===== config.mk =====
export PLATFORM = asap7
export DESIGN_NAME = mem_stage
export DESIGN_NICKNAME = d
export VERILOG_FILES = /design/src/rtl/mem_stage.sv
export SDC_FILE = /design/constraint.sdc
export NUM_CORES = 1
export LEC_CHECK = 0
export ABC_AREA = 1
export BUFFER_PORTS_ARGS = -buffer_cell BUFx2_ASAP7_75t_R
export CAP_MARGIN = 5
export CORE_AREA = 1.2 1.2 17.3 17.5
export CORNER = TC
export CTS_CLUSTER_SIZE = 8
export DETAILED_ROUTE_END_ITERATION = 12
export DIE_AREA = 0 0 18.5 18.7
export MAX_ROUTING_LAYER = M5
export PLACE_DENSITY_LB_ADDON = 0.3
export SETUP_SLACK_MARGIN = 10.0
export SLEW_MARGIN = 20
export SYNTH_ARGS = -nofsm -noshare
export SYNTH_HDL_FRONTEND = slang
export SYNTH_SLANG_ARGS = --single-unit

===== constraint.sdc =====
# times in ps, capacitances in fF
create_clock -name clk -period 491 [get_ports clk]
set_input_delay 98.2 -clock clk [delete_from_list [all_inputs] [get_ports clk]]
set_output_delay 98.2 -clock clk [all_outputs]
set_load 5 [all_outputs]

===== src/rtl/mem_stage.sv =====
`default_nettype none
// ============================================================================
// Module   : mem_stage
// Purpose  : Memory-access pipeline stage between EX and WB. Latches the EX
//            result, issues exactly one SRAM-like data request per load/store
//            (req / addr_ok handshake) and holds it until accepted. Builds the
//            access size, byte strobes and lane-replicated write data for
//            sw/sb/sh/swl/swr, and forwards byte offset, load type and rt so
//            WB can merge data_rdata when data_data_ok arrives.
// Ports    : clk, resetn (async, active-low)
//            EX side  : EX_to_MEM_valid, *_EX payload, MEM_allowin
//            WB side  : WB_allowin, MEM_to_WB_valid, *_MEM payload,
//                       Byte_MEM, mem_access_MEM
//            Bus side : data_req, data_wr, data_size, data_addr, data_wstrb,
//                       data_wdata, data_addr_ok
// Options  : MEM_ALIGN_CHECK_EN - when defined, misaligned lw/sw/lh/lhu/sh
//            suppress the bus request, clear rf_wen_MEM and raise the extra
//            output addr_err_MEM.
// Revision : 1.0 - initial release
// ============================================================================
module mem_stage (
  input  logic        clk,
  input  logic        resetn,
  // EX side
  input  logic        EX_to_MEM_valid,
  input  logic        WB_allowin,
  input  logic [31:0] PC_EX,
  input  logic [31:0] Instruction_EX,
  input  logic [31:0] alu_result_EX,
  input  logic [31:0] ReadData2_EX,
  input  logic        MemRead_EX,
  input  logic        MemWrite_EX,
  input  logic [2:0]  StoreType_EX,
  input  logic [3:0]  MemtoReg_EX,
  input  logic [3:0]  rf_wen_EX,
  input  logic [4:0]  rf_waddr_EX,
  // pipeline handshake
  output logic        MEM_allowin,
  output logic        MEM_to_WB_valid,
  // WB payload
  output logic [31:0] PC_MEM,
  output logic [31:0] Instruction_MEM,
  output logic [31:0] ReadData2_MEM,
  output logic [31:0] rf_wdata_temp_MEM,
  output logic [1:0]  Byte_MEM,
  output logic        MemRead_MEM,
  output logic [3:0]  MemtoReg_MEM,
  output logic [3:0]  rf_wen_MEM,
  output logic [4:0]  rf_waddr_MEM,
  output logic        mem_access_MEM,
`ifdef MEM_ALIGN_CHECK_EN
  output logic        addr_err_MEM,
`endif
  // data bus
  output logic        data_req,
  output logic        data_wr,
  output logic [1:0]  data_size,
  output logic [31:0] data_addr,
  output logic [3:0]  data_wstrb,
  output logic [31:0] data_wdata,
  input  logic        data_addr_ok
);

  // Store type encodings
  localparam logic [2:0] ST_SW  = 3'b000;
  localparam logic [2:0] ST_SB  = 3'b001;
  localparam logic [2:0] ST_SH  = 3'b010;
  localparam logic [2:0] ST_SWL = 3'b011;
  localparam logic [2:0] ST_SWR = 3'b100;

  // Load type encodings (MemtoReg)
  localparam logic [3:0] LD_LW  = 4'b0001;
  localparam logic [3:0] LD_LB  = 4'b0100;
  localparam logic [3:0] LD_LBU = 4'b0101;
  localparam logic [3:0] LD_LH  = 4'b0110;
  localparam logic [3:0] LD_LHU = 4'b0111;
  localparam logic [3:0] LD_LWL = 4'b1000;
  localparam logic [3:0] LD_LWR = 4'b1001;

  localparam logic [1:0] SZ_BYTE = 2'b00;
  localparam logic [1:0] SZ_HALF = 2'b01;
  localparam logic [1:0] SZ_WORD = 2'b10;

  // Request tracking: SENT means the bus already accepted this
  // instruction's request but WB has not taken the instruction yet.
  typedef enum logic [0:0] {
    IDLE = 1'b0,
    SENT = 1'b1
  } req_state_t;

  req_state_t  req_state;
  logic        MEM_valid;
  logic        MemWrite_MEM;
  logic [2:0]  StoreType_MEM;
  logic        need_mem;
  logic        req_sent;
  logic        MEM_ready_go;
  logic [1:0]  off;

  // --------------------------------------------------------------------------
  // Optional alignment check, evaluated on the EX fields so the result is
  // registered alongside the rest of the payload.
  // --------------------------------------------------------------------------
`ifdef MEM_ALIGN_CHECK_EN
  logic        mis_EX;
  logic        word_acc_EX;
  logic        half_acc_EX;

  always_comb begin
    word_acc_EX = (MemRead_EX  && (MemtoReg_EX  == LD_LW)) ||
                  (MemWrite_EX && (StoreType_EX == ST_SW));
    half_acc_EX = (MemRead_EX  && ((MemtoReg_EX == LD_LH) || (MemtoReg_EX == LD_LHU))) ||
                  (MemWrite_EX && (StoreType_EX == ST_SH));
    mis_EX      = (word_acc_EX && (alu_result_EX[1:0] != 2'b00)) ||
                  (half_acc_EX && alu_result_EX[0]);
  end
`endif

  // --------------------------------------------------------------------------
  // Stage registers and request state
  // --------------------------------------------------------------------------
  always_ff @(posedge clk or negedge resetn) begin
    if (!resetn) begin
      MEM_valid         <= 1'b0;
      req_state         <= IDLE;
      PC_MEM            <= 32'd0;
      Instruction_MEM   <= 32'd0;
      ReadData2_MEM     <= 32'd0;
      rf_wdata_temp_MEM <= 32'd0;
      MemRead_MEM       <= 1'b0;
      MemWrite_MEM      <= 1'b0;
      StoreType_MEM     <= 3'd0;
      MemtoReg_MEM      <= 4'd0;
      rf_wen_MEM        <= 4'd0;
      rf_waddr_MEM      <= 5'd0;
`ifdef MEM_ALIGN_CHECK_EN
      addr_err_MEM      <= 1'b0;
`endif
    end else begin
      if (MEM_allowin) begin
        MEM_valid <= EX_to_MEM_valid;
      end

      if (EX_to_MEM_valid && MEM_allowin) begin
        PC_MEM            <= PC_EX;
        Instruction_MEM   <= Instruction_EX;
        ReadData2_MEM     <= ReadData2_EX;
        rf_wdata_temp_MEM <= alu_result_EX;
        MemRead_MEM       <= MemRead_EX;
        MemWrite_MEM      <= MemWrite_EX;
        StoreType_MEM     <= StoreType_EX;
        MemtoReg_MEM      <= MemtoReg_EX;
        rf_waddr_MEM      <= rf_waddr_EX;
`ifdef MEM_ALIGN_CHECK_EN
        rf_wen_MEM        <= mis_EX ? 4'b0000 : rf_wen_EX;
        addr_err_MEM      <= mis_EX;
`else
        rf_wen_MEM        <= rf_wen_EX;
`endif
      end

      // Leaving MEM always returns to IDLE; the two conditions are disjoint
      // because SENT is only entered while WB is refusing.
      if (MEM_to_WB_valid && WB_allowin) begin
        req_state <= IDLE;
      end else if (data_req && data_addr_ok && !WB_allowin) begin
        req_state <= SENT;
      end
    end
  end

  // --------------------------------------------------------------------------
  // Handshake logic
  // --------------------------------------------------------------------------
  always_comb begin
`ifdef MEM_ALIGN_CHECK_EN
    need_mem = MEM_valid && (MemRead_MEM || MemWrite_MEM) && !addr_err_MEM;
`else
    need_mem = MEM_valid && (MemRead_MEM || MemWrite_MEM);
`endif
    req_sent        = (req_state == SENT);
    data_req        = need_mem && !req_sent;
    // A request accepted this cycle lets the instruction go straight to WB.
    MEM_ready_go    = !need_mem || req_sent || data_addr_ok;
    MEM_to_WB_valid = MEM_valid && MEM_ready_go;
    MEM_allowin     = !MEM_valid || (MEM_ready_go && WB_allowin);
  end

  assign mem_access_MEM = need_mem;
  assign off            = rf_wdata_temp_MEM[1:0];
  assign Byte_MEM       = off;
  assign data_wr        = MemWrite_MEM;

  // --------------------------------------------------------------------------
  // Bus request fields. All derive from registered payload only, so they
  // stay stable while a request waits for data_addr_ok.
  // --------------------------------------------------------------------------
  always_comb begin
    data_addr  = rf_wdata_temp_MEM;
    data_size  = SZ_WORD;
    data_wstrb = 4'b0000;
    data_wdata = 32'd0;

    if (MemWrite_MEM) begin
      unique case (StoreType_MEM)
        ST_SW: begin
          data_wstrb = 4'b1111;
          data_wdata = ReadData2_MEM;
        end
        ST_SB: begin
          data_size  = SZ_BYTE;
          data_wstrb = 4'b0001 << off;
          data_wdata = {4{ReadData2_MEM[7:0]}};
        end
        ST_SH: begin
          data_size  = SZ_HALF;
          data_wstrb = off[1] ? 4'b1100 : 4'b0011;
          data_wdata = {2{ReadData2_MEM[15:0]}};
        end
        ST_SWL: begin
          // Most-significant bytes of rt go into the low lanes up to 'off'.
          data_addr = {rf_wdata_temp_MEM[31:2], 2'b00};
          unique case (off)
            2'd0: begin
              data_wstrb = 4'b0001;
              data_wdata = {24'd0, ReadData2_MEM[31:24]};
            end
            2'd1: begin
              data_wstrb = 4'b0011;
              data_wdata = {16'd0, ReadData2_MEM[31:16]};
            end
            2'd2: begin
              data_wstrb = 4'b0111;
              data_wdata = {8'd0, ReadData2_MEM[31:8]};
            end
            default: begin
              data_wstrb = 4'b1111;
              data_wdata = ReadData2_MEM;
            end
          endcase
        end
        ST_SWR: begin
          // Least-significant bytes of rt go into the lanes from 'off' up.
          data_addr = {rf_wdata_temp_MEM[31:2], 2'b00};
          unique case (off)
            2'd0: begin
              data_wstrb = 4'b1111;
              data_wdata = ReadData2_MEM;
            end
            2'd1: begin
              data_wstrb = 4'b1110;
              data_wdata = {ReadData2_MEM[23:0], 8'd0};
            end
            2'd2: begin
              data_wstrb = 4'b1100;
              data_wdata = {ReadData2_MEM[15:0], 16'd0};
            end
            default: begin
              data_wstrb = 4'b1000;
              data_wdata = {ReadData2_MEM[7:0], 24'd0};
            end
          endcase
        end
        default: begin
          data_wstrb = 4'b0000;
        end
      endcase
    end else if (MemRead_MEM) begin
      unique case (MemtoReg_MEM)
        LD_LB, LD_LBU: data_size = SZ_BYTE;
        LD_LH, LD_LHU: data_size = SZ_HALF;
        LD_LWL, LD_LWR: begin
          data_addr = {rf_wdata_temp_MEM[31:2], 2'b00};
        end
        default: data_size = SZ_WORD;
      endcase
    end
  end

endmodule
`default_nettype wire


==> results of run 1 <==
-- power by group --
part	switching, mW	internal (mW)
Sequential	0.0443	0.397
Combinational	0.595	0.266
Clock	0.174	0.170
Total	0.813	0.833
-- synth_stat cells --
master and count:
BUFx2_ASAP7_75t_R 63, BUFx3_ASAP7_75t_R 32, OR3x1_ASAP7_75t_R 2, AO22x1_ASAP7_75t_R 17, INVx2_ASAP7_75t_R 3, OAI22x1_ASAP7_75t_R 1
BUFx4f_ASAP7_75t_R 5, AND3x1_ASAP7_75t_R 1, NAND3x1_ASAP7_75t_R 17, NAND2x2_ASAP7_75t_R 3, AOI22x1_ASAP7_75t_R 1, INVx1_ASAP7_75t_R 162
AOI21x1_ASAP7_75t_R 56, NOR2x2_ASAP7_75t_R 1, BUFx6f_ASAP7_75t_R 6, AND2x2_ASAP7_75t_R 6, NOR2x1_ASAP7_75t_R 49, TIEHIx1_ASAP7_75t_R 1
NAND2x1_ASAP7_75t_R 326, DFFASRHQNx1_ASAP7_75t_R 148, OAI21x1_ASAP7_75t_R 185, OA21x2_ASAP7_75t_R 8, NOR3x1_ASAP7_75t_R 17, AND4x1_ASAP7_75t_R 2
AO21x1_ASAP7_75t_R 22
-- sequential cells by signal (all words and copies together) (netlist names) --
name,cells
Instruction_MEM,32
MEM_valid,1
MemRead_MEM,1
MemtoReg_MEM,4
PC_MEM,32
ReadData2_MEM,32
StoreType_MEM,3
data_wr,1
req_sent,1
rf_waddr_MEM,5
rf_wdata_temp_MEM,32
rf_wen_MEM,4
-- worst paths after layout --
check	slack (ps)	to	from	cells after the start
worst max-delay path	20	data_wdata[6]	rf_wdata_temp_MEM[1]$_DFFE_PN0P_	7
worst min register to register	66	PC_MEM[1]$_DFFE_PN0P_	PC_MEM[1]$_DFFE_PN0P_	3
min in group clk	29	req_sent$_DFFE_PN0P_	WB_allowin	2
worst max register to register	133	ReadData2_MEM[7]$_DFFE_PN0P_	MEM_valid$_DFFE_PN0P_	6
worst min-delay path	29	rf_wdata_temp_MEM[24]$_DFFE_PN0P_	resetn	1
max in group asynchronous	287	Instruction_MEM[5]$_DFFE_PN0P_	resetn	2
-- per-layer routing --
layer	routed length [um]	up-vias
M7	0	-
M6	0	0
M5	237	0
M4	584	242
M3	1883	1018
M2	1192	6135
M1	-	4289
-- worst max-delay path, stage by stage (launching register included) --
cell                     delay [ps]
DFFASRHQNx1_ASAP7_75t_R          79
INVx2_ASAP7_75t_R                18
NOR2x1_ASAP7_75t_R               36
BUFx3_ASAP7_75t_R                45
AO22x1_ASAP7_75t_R               42
OAI21x1_ASAP7_75t_R              18
AOI21x1_ASAP7_75t_R              11
BUFx2_ASAP7_75t_R                36
-- area by class of cell --
class	instances	share of cell area [%]
tie	148	3.476
inverter	165	3.922
multi-input combinational	715	39.68
sequential	148	30.12
timing repair buffer	412	17.40
clock inverter	14	1.644
tap	118	1.848
clock buffer	18	1.902
-- metrics by stage --
step | hold WS, ps | area, sq um | power (mW) | setup slack, ps
finish | 28.59 | 186.2 | 1.647 | 19.60
global route | 24.59 | 186.2 | 1.698 | 8.249
CTS | 26.41 | 184.8 | 1.640 | 10.94
detailed placement | 66.65 | 176.5 | 1.286 | 48.84
global placement | 66.23 | 176.5 | 1.279 | 54.68
floorplan | 65.76 | 151.9 | 1.092 | 135.7
-- logic make-up after synthesis --
family | Yosys count | synth area share [%]
other | 1 | 0.03007
DFF | 148 | 38.57
buffers and inverters | 271 | 11.08
AOI/OAI and AO/OA | 290 | 22.94
and+or+nand+nor | 424 | 27.38
-- timing repair --
| item | in CTS | in global routing |
|---|---|---|
| pin swaps | 2 | 1 |
| hold buffers | 0 | 0 |
| resized for setup | 10 | 12 |
| setup endpoints to repair | 39 | 34 |
| gates cloned | 3 | 0 |
| setup buffers | 9 | 6 |
==> results by group, run 1 <==
Timing
  • Clock period minus worst slack: 471.4 ps
  • # setup viols final: 0
  • Top achievable clock speed: 2121 MHz
  • Worst-margin pin slew: 248.4 ps
  • Unrepaired setup endpoints after global routing: yes
  • Clock tree skew after final layout: 5.159 ps
  • Final critical-path share of the clock period: 96.01%
  • Setup tns final: 0 ps
  • Max-slew violation count: 0
  • Hold violation count in the final report: 0
  • Worst relative slew slack: 22.39%

Yosys
  • Most area-hungry cell type in the Yosys netlist: DFFASRHQNx1_ASAP7_75t_R
  • Proportion of synthesized chip area in sequential cells: 38.57%
  • Number of warnings printed during yosys synthesis: 1
  • Post-synthesis register bit count: 148
  • Combined area of all synthesized cells: 145.5 sq um
  • Syn avg cell area: 0.1283 sq um
  • Instance count of the mapped netlist: 1134
  • Synth area leaders: DFFASRHQNx1_ASAP7_75t_R, NAND2x1_ASAP7_75t_R, OAI21x1_ASAP7_75t_R
  • Number of distinct library cells after synthesis: 25
  • Proportion of netlist area held by the largest area contributor: 38.57%

Global route
  • Grt M2 use: 27.92%
  • First-pass GRT wire length: 5891 um
  • GRT overflow: 0
  • M3 Track Usage GR: 26.53%
  • Largest net degree at the start of global routing: 84
  • Layer carrying the most global-route usage: M2
  • Combined global-route utilization of all metal layers: 17.46%
  • Via count of the first global-routing pass: 11020
  • Global routing usage on M4: 6.516%

Finish
  • Number of inserted diodes: 0
  • Proportion of layout cells with a drive suffix above 1: 29.38%
  • Multi-input combinational cell area: 73.91 sq um
  • Commonest cells after routing, fill and taps aside: BUFx2_ASAP7_75t_R, NAND2x1_ASAP7_75t_R, OAI21x1_ASAP7_75t_R, INVx1_ASAP7_75t_R
  • Area overhead of the layout relative to synthesis: 28.03%
  • Count of non-filler cells in the finished layout: 1738
  • Final standard cell utilization of the core: 72.90%
  • Final-layout fill cell count: 1387
  • Most common cell after layout, fill and taps aside: BUFx2_ASAP7_75t_R
  • Reg area: 56.10 sq um
  • Final-stage net count: 1758

Place
  • Half-perimeter wire length after placement: 2894 um
  • Placed instance count: 1687
  • Port Buf Inserts: 369
  • Routability Congestion: 0.6635

Detailed routing
  • Post-DR wirelength/cell: 2.242 um
  • Vias per Instance: 6.723
  • DR pass1 iterations: 4
  • Overall via count from detail_route: 11680
  • Number of DRC violations after detailed routing: 0
  • Count of nets left with antenna violations after detail routing: 0
  • Drt total wl: 3897 um
  • Detailed Route Iter0 Violations: 241

Worst setup path
  • Kind of critical path: flip-flop to output port
  • Startpoint type of the worst setup path: flip-flop
  • Arrival @ worst endpoint: 373 ps
  • Required time of the critical path: 393 ps
  • Crit path max fanout: 11
  • Worst Setup End Kind: output port

Clock tree
  • Clock sink count: 148
  • Clock root buffer: BUFx4_ASAP7_75t_R
  • Number of buffers added by the clock tree synthesis step: 17
  • Clock tree from TritonCTS: done
  • Later-pin clock latency in the skew report: 84 ps
  • Number of H-tree branching levels: 4
  • Clock Path Buffers: 2
  • Clock slew at the register clock pins of the worst setup and hold paths: 20 ps

Floorplan
  • Ports: 370
  • Die Ht: 18.70 um
  • Die extent in x: 18.50 um
  • Die ar.: 346.0 sq um
  • Number of rows created at floorplan: 59
  • Placeable core region: 255.5 sq um
  • Effective utilization at floorplan: 56.94%

Hold path
  • Class of the tightest hold or removal check: primary input to asynchronous set/reset pin

Run status
  • Status: finished, final reports clean

Pwr
  • Maximum VDD drop: 3.672 mV
  • Leakage: 124.9 nW
  • Pwr dens: 8841 nW/um^2

Flow run
  • Max-cap violations: 0
Power figures use the tool's default switching activity.
==> run 2, diff against run 1 <==
- CORE_AREA: 1.2 1.2 17.3 17.5 -> 1.2 1.2 18.8 19
- DIE_AREA: 0 0 18.5 18.7 -> 0 0 20 20.2
- clock period: 491 -> 430 ps (I/O delays scaled with it)
==> results by group, run 2 (synthesized netlist as in run 1, its figures left out) <==
Detailed routing
  • Vias per Instance: 6.602 (was 6.723)
  • Detailed Route Iter0 Violations: 203 (was 241)
  • Post-DR wirelength/cell: 2.235 um (was 2.242 um)
  • DR pass1 iterations: 4 (unchanged)
  • Number of DRC violations after detailed routing: 0 (unchanged)
  • Overall via count from detail_route: 11700 (was 11680)
  • Drt total wl: 3961 um (was 3897 um)
  • Count of nets left with antenna violations after detail routing: 0 (unchanged)

Floorplan
  • Die ar.: 404.0 sq um (was 346.0 sq um)
  • Die Ht: 20.20 um (was 18.70 um)
  • Number of rows created at floorplan: 65 (was 59)
  • Effective utilization at floorplan: 47.23% (was 56.94%)
  • Die extent in x: 20 um (was 18.50 um)
  • Placeable core region: 308.0 sq um (was 255.5 sq um)
  • Ports: 370 (unchanged)

Run status
  • Failing checks: negative setup slack
  • Status: finished with violations (was finished, final reports clean)

Finish
  • Final standard cell utilization of the core: 61.47% (was 72.90%)
  • Proportion of layout cells with a drive suffix above 1: 30.82% (was 29.38%)
  • Area overhead of the layout relative to synthesis: 30.16% (was 28.03%)
  • Reg area: 56.10 sq um (unchanged)
  • Final-layout fill cell count: 1714 (was 1387)
  • Multi-input combinational cell area: 74.02 sq um (was 73.91 sq um)
  • Most common cell after layout, fill and taps aside: BUFx2_ASAP7_75t_R (unchanged)
  • Fin area: 189.3 sq um (was 186.2 sq um)
  • Final-stage net count: 1782 (was 1758)
  • Number of inserted diodes: 0 (unchanged)
  • Commonest cells after routing, fill and taps aside: BUFx2_ASAP7_75t_R, NAND2x1_ASAP7_75t_R, OAI21x1_ASAP7_75t_R, INVx1_ASAP7_75t_R (unchanged)

Hold path
  • Class of the tightest hold or removal check: primary input to flip-flop (was primary input to asynchronous set/reset pin)

Global route
  • Combined global-route utilization of all metal layers: 15.34% (was 17.46%)
  • First-pass GRT wire length: 6047 um (was 5891 um)
  • GRT overflow: 0 (unchanged)
  • Largest net degree at the start of global routing: 91 (was 84)
  • Via count of the first global-routing pass: 11090 (was 11020)

Timing
  • Clock period minus worst slack: 440.3 ps
  • Final worst slack: -10.31 ps (was 19.60 ps)
  • Unrepaired setup endpoints after global routing: yes (unchanged)
  • Final critical-path share of the clock period: 102.4%
  • Worst relative slew slack: 35.91% (was 22.39%)
  • Hold violation count in the final report: 0 (unchanged)
  • Max-slew violation count: 0 (unchanged)
  • Worst-margin pin slew: 205.1 ps (was 248.4 ps)
  • Clock tree skew after final layout: 5.608 ps (was 5.159 ps)
  • Top achievable clock speed: 2271 MHz
  • # setup viols final: 24 (was 0)

Pwr
  • Maximum VDD drop: 3.033 mV (was 3.672 mV)
  • Power, Total: 1.910 mW (was 1.647 mW)
  • Leakage: 133.8 nW (was 124.9 nW)
  • Pwr dens: 10090 nW/um^2 (was 8841 nW/um^2)

Place
  • Port Buf Inserts: 369 (unchanged)
  • Cell area after placement: 178.0 sq um (was 176.5 sq um)
  • Half-perimeter wire length after placement: 2965 um (was 2894 um)
  • Routability Congestion: 0.6197 (was 0.6635)

Clock tree
  • Clock Path Buffers: 2 (unchanged)
  • Number of hold buffers added after cts: 0 (unchanged)
  • Clock slew at the register clock pins of the worst setup and hold paths: 16 ps (was 20 ps)
  • Number of buffers added by the clock tree synthesis step: 17 (unchanged)
  • Clock tree from TritonCTS: done (unchanged)
  • Clock root buffer: BUFx4_ASAP7_75t_R (unchanged)
  • Number of H-tree branching levels: 4 (unchanged)
  • Clock sink count: 148 (unchanged)
  • Later-pin clock latency in the skew report: 85 ps (was 84 ps)

Worst setup path
  • Kind of critical path: flip-flop to output port (unchanged)
  • Startpoint type of the worst setup path: flip-flop (unchanged)
  • Required time of the critical path: 344 ps (was 393 ps)
  • Crit path max fanout: 6 (was 11)
  • Arrival @ worst endpoint: 354 ps (was 373 ps)
  • Worst Setup End Kind: output port (unchanged)

Flow run
  • Max-cap violations: 0 (unchanged)
==> run 2: final timing paths <==
kind,startpoint,endpoint,slack [ps],cells past startpoint
max in group asynchronous,resetn,rf_wdata_temp_MEM[25]$_DFFE_PN0P_,269,2
hold / removal,WB_allowin,req_sent$_DFFE_PN0P_,17,2
setup reg to reg,MEM_valid$_DFFE_PN0P_,PC_MEM[28]$_DFFE_PN0P_,87,7
setup / recovery,StoreType_MEM[0]$_DFFE_PN0P_,data_wdata[21],-10,9
min in group asynchronous,resetn,ReadData2_MEM[27]$_DFFE_PN0P_,18,1
hold reg to reg,Instruction_MEM[20]$_DFFE_PN0P_,Instruction_MEM[20]$_DFFE_PN0P_,66,3
==> run 2: timing repair <==
action / in CTS / in global routing
pin swaps: 24 / 22
setup buffers: 20 / 6
endpoints found under the setup margin: 40 / 40
resized for setup: 86 / 18
gates cloned: 3 / 0
==> run 2: where the power goes <==
group | switching, mW | internal, mW | total, mW
logic | 0.692 | 0.342 | 1.03
registers | 0.0478 | 0.454 | 0.502
clock network | 0.169 | 0.205 | 0.374
==> run 2: final cells by class <==
cell class                      count  area share [%]
Clock inverter                      9          0.4543
Tie cell                          148           3.419
Timing Repair Buffer              437           19.38
Multi-Input combinational cell    714           39.10
Tap cell                          130           2.002
Inverter                          165           3.873
Clock buffer                       21           2.141
Sequential cell                   148           29.63
==> run 2: per-layer routing <==
metal  vias to the layer above  global-route usage [%]  wire, um
M1                        4333                       -         -
M2                        6234                   24.61      1317
M3                         916                   23.10      1873
M4                         215                   5.502       507
M5                           0                   4.779       263
M6                           0                       -         0
M7                           -                       -         0
==> run 2: metrics by stage <==
stage               std cells  setup TNS [ps]  setup slack (ps)  hold slack (ps)
floorplan                1281               0             86.93            64.84
global placement         1711               0             44.26            66.07
detailed placement       1711               0             40.80            66.45
CTS                      1764          -59.79            -9.274            12.60
global route             1772          -503.1            -22.01            11.95
finish                   1772          -150.8            -10.31            16.86
==> run 2: worst max-delay path, cell delays in order, from the launching register on <==
cell                     delay, ps
DFFASRHQNx1_ASAP7_75t_R         68
BUFx3_ASAP7_75t_R               28
NAND2x2_ASAP7_75t_R             18
NOR2x2_ASAP7_75t_R              26
BUFx6f_ASAP7_75t_R              26
NAND2x2_ASAP7_75t_R             27
OAI21x1_ASAP7_75t_R             17
NOR2x1_ASAP7_75t_R              14
AOI21x1_ASAP7_75t_R             12
BUFx3_ASAP7_75t_R               31
==> run 3, diff against run 2 <==
- RECOVER_POWER: default -> 50
==> results by group, run 3 (synthesized netlist as in run 1, its figures left out) <==
Pwr
  • Leakage: 133.2 nW (was 133.8 nW)
  • Power, Total: 1.911 mW (was 1.910 mW)
  • Pwr dens: 10110 nW/um^2 (was 10090 nW/um^2)
  • Maximum VDD drop: 3.028 mV (was 3.033 mV)

Worst setup path
  • Startpoint type of the worst setup path: flip-flop (unchanged)
  • Crit path max fanout: 6 (unchanged)
  • Largest stage delay on the critical path: 69 ps (was 68 ps)
  • Max stage delay cell, worst path: DFFASRHQNx1_ASAP7_75t_R (unchanged)
  • Arrival @ worst endpoint: 354 ps (about the same)
  • Kind of critical path: flip-flop to output port (unchanged)
  • Required time of the critical path: 344 ps (about the same)
  • Worst Setup End Kind: output port (unchanged)
  • Critical Path, Cell by Cell: BUFx3, NAND2x2, NOR2x2, BUFx6f, NAND2x2, OAI21x1, NOR2x1, AOI21x1, BUFx3 (unchanged)

Timing
  • # setup viols final: 21 (was 24)
  • Max-slew violation count: 38 (was 0)
  • Setup tns final: -120.2 ps (was -150.8 ps)
  • Top achievable clock speed: 2272 MHz (was 2271 MHz)
  • Unrepaired setup endpoints after global routing: yes (unchanged)
  • Worst-margin pin slew: 338.4 ps (was 205.1 ps)
  • Clock period minus worst slack: 440.2 ps (was 440.3 ps)
  • Hold violation count in the final report: 0 (unchanged)
  • Final worst slack: -10.23 ps (was -10.31 ps)
  • Final critical-path share of the clock period: 102.4% (about the same)
  • Clock tree skew after final layout: 6.014 ps (was 5.608 ps)
  • Worst relative slew slack: -5.744% (was 35.91%)

Place
  • Port Buf Inserts: 369 (unchanged)
  • Cell area after placement: 178.0 sq um (unchanged)
  • Routability Congestion: 0.6197 (unchanged)
  • Placed instance count: 1711 (unchanged)
  • Half-perimeter wire length after placement: 2965 um (unchanged)

Finish
  • Number of inserted diodes: 0 (unchanged)
  • Count of non-filler cells in the finished layout: 1772 (unchanged)
  • Final-layout fill cell count: 1721 (was 1714)
  • Most common cell after layout, fill and taps aside: BUFx2_ASAP7_75t_R (unchanged)
  • Area overhead of the layout relative to synthesis: 29.94% (was 30.16%)
  • Fin area: 189.0 sq um (was 189.3 sq um)
  • Final-stage net count: 1782 (unchanged)
  • Commonest cells after routing, fill and taps aside: BUFx2_ASAP7_75t_R, NAND2x1_ASAP7_75t_R, OAI21x1_ASAP7_75t_R, INVx1_ASAP7_75t_R (unchanged)
  • Final standard cell utilization of the core: 61.37% (was 61.47%)
  • Proportion of layout cells with a drive suffix above 1: 30.82% (unchanged)

Detailed routing
  • Number of DRC violations after detailed routing: 0 (unchanged)
  • Drt total wl: 3961 um (unchanged)
  • Vias per Instance: 6.589 (was 6.602)
  • WL M3: 1882 um (was 1873 um)
  • Overall via count from detail_route: 11680 (was 11700)
  • Detailed Route Iter0 Violations: 184 (was 203)
  • Post-DR wirelength/cell: 2.235 um (unchanged)
  • M4 wire length: 510 um (was 507 um)
  • DR pass1 iterations: 4 (unchanged)
  • Wire length on M2: 1307 um (was 1317 um)
  • Count of nets left with antenna violations after detail routing: 0 (unchanged)

Floorplan
  • Die extent in x: 20 um (unchanged)
  • Die ar.: 404.0 sq um (unchanged)
  • Die Ht: 20.20 um (unchanged)
  • Ports: 370 (unchanged)
  • Placeable core region: 308.0 sq um (unchanged)
  • Effective utilization at floorplan: 47.23% (unchanged)
  • Number of rows created at floorplan: 65 (unchanged)

Global route
  • GRT overflow: 0 (unchanged)
  • Combined global-route utilization of all metal layers: 15.34% (unchanged)
  • M3 Track Usage GR: 23.10% (unchanged)
  • Layer carrying the most global-route usage: M2 (unchanged)
  • Global routing usage on M4: 5.502% (unchanged)
  • First-pass GRT wire length: 6047 um (unchanged)
  • Largest net degree at the start of global routing: 91 (unchanged)
  • Grt M2 use: 24.61% (unchanged)
  • Via count of the first global-routing pass: 11090 (unchanged)

Run status
  • Failing checks: max-slew violations, negative setup slack (was negative setup slack)
  • Status: finished with violations (unchanged)

Clock tree
  • Number of H-tree branching levels: 4 (unchanged)
  • Clock tree from TritonCTS: done (unchanged)
  • Clock sink count: 148 (unchanged)
  • Number of buffers added by the clock tree synthesis step: 17 (unchanged)
  • Clock slew at the register clock pins of the worst setup and hold paths: 16 ps (about the same)
  • Clock root buffer: BUFx4_ASAP7_75t_R (unchanged)
  • Later-pin clock latency in the skew report: 85 ps (about the same)
  • Clock Path Buffers: 2 (unchanged)

Flow run
  • Max-cap violations: 0 (unchanged)

Hold path
  • Class of the tightest hold or removal check: primary input to flip-flop (unchanged)
## run 3: cell count changes in the layout (fill, tap and decap cells not counted)
cell / previous run / this run
BUFx10_ASAP7_75t_R: 25 / 23
BUFx2_ASAP7_75t_R: 329 / 334
BUFx3_ASAP7_75t_R: 67 / 65
BUFx4_ASAP7_75t_R: 2 / 1
## run 3: area by class of cell
type | count | area, sq um | area share [%]
clock buffers | 21 | 4.053 | 2.144
clock inverters | 9 | 0.8602 | 0.4551
inverters | 165 | 7.334 | 3.880
multi-input cells | 714 | 74.02 | 39.16
flip-flops and latches | 148 | 56.10 | 29.68
well taps | 130 | 3.791 | 2.006
tie cells | 148 | 6.474 | 3.425
repair buffers | 437 | 36.38 | 19.25
## run 3: worst paths after layout
kind | start | end | slack [ps] | cells past startpoint
min | WB_allowin | req_sent$_DFFE_PN0P_ | 16 | 2
max | StoreType_MEM[0]$_DFFE_PN0P_ | data_wdata[21] | -10 | 9
min reg2reg | Instruction_MEM[20]$_DFFE_PN0P_ | Instruction_MEM[20]$_DFFE_PN0P_ | 66 | 3
min in group asynchronous | resetn | ReadData2_MEM[27]$_DFFE_PN0P_ | 43 | 1
max in group asynchronous | resetn | rf_wdata_temp_MEM[25]$_DFFE_PN0P_ | 175 | 2
max reg2reg | data_wr$_DFFE_PN0P_ | PC_MEM[29]$_DFFE_PN0P_ | 40 | 7
## run 3: worst max-delay path: cells and delay by family (launching register included)
family	cells	cell delay [ps]
simple gates	4	85
buf+inv	3	83
flops	1	69
compound gates	2	29
## run 3: through the flow
| stage | hold WS [ps] | worst slack [ps] |
|---|---|---|
| final | 16.41 | -10.23 |
| after global routing | 11.95 | -22.01 |
| after CTS | 12.60 | -9.274 |
| after detailed placement | 66.45 | 40.80 |
| after global placement | 66.07 | 44.26 |
| after floorplan | 64.84 | 86.93 |
## run 3: repair_timing
action,4_1_cts,5_1_grt
pin swaps,24,22
setup endpoints to repair,40,40
gates resized for setup,86,18
gates cloned,3,0
setup buffers,20,6
hold buffers,0,0
## run 3: routing by layer
metal | vias to the layer above | share of wire [%]
M7 | - | 0
M6 | 0 | 0
M5 | 0 | 6.6
M4 | 219 | 13
M3 | 921 | 48
M2 | 6202 | 33
M1 | 4333 | -
## run 3: power breakdown
part / internal (mW) / switching [mW] / leakage [nW]
combinational: 0.342 / 0.693 / 101
sequential: 0.454 / 0.0477 / 25.3
clock: 0.205 / 0.170 / 7.07
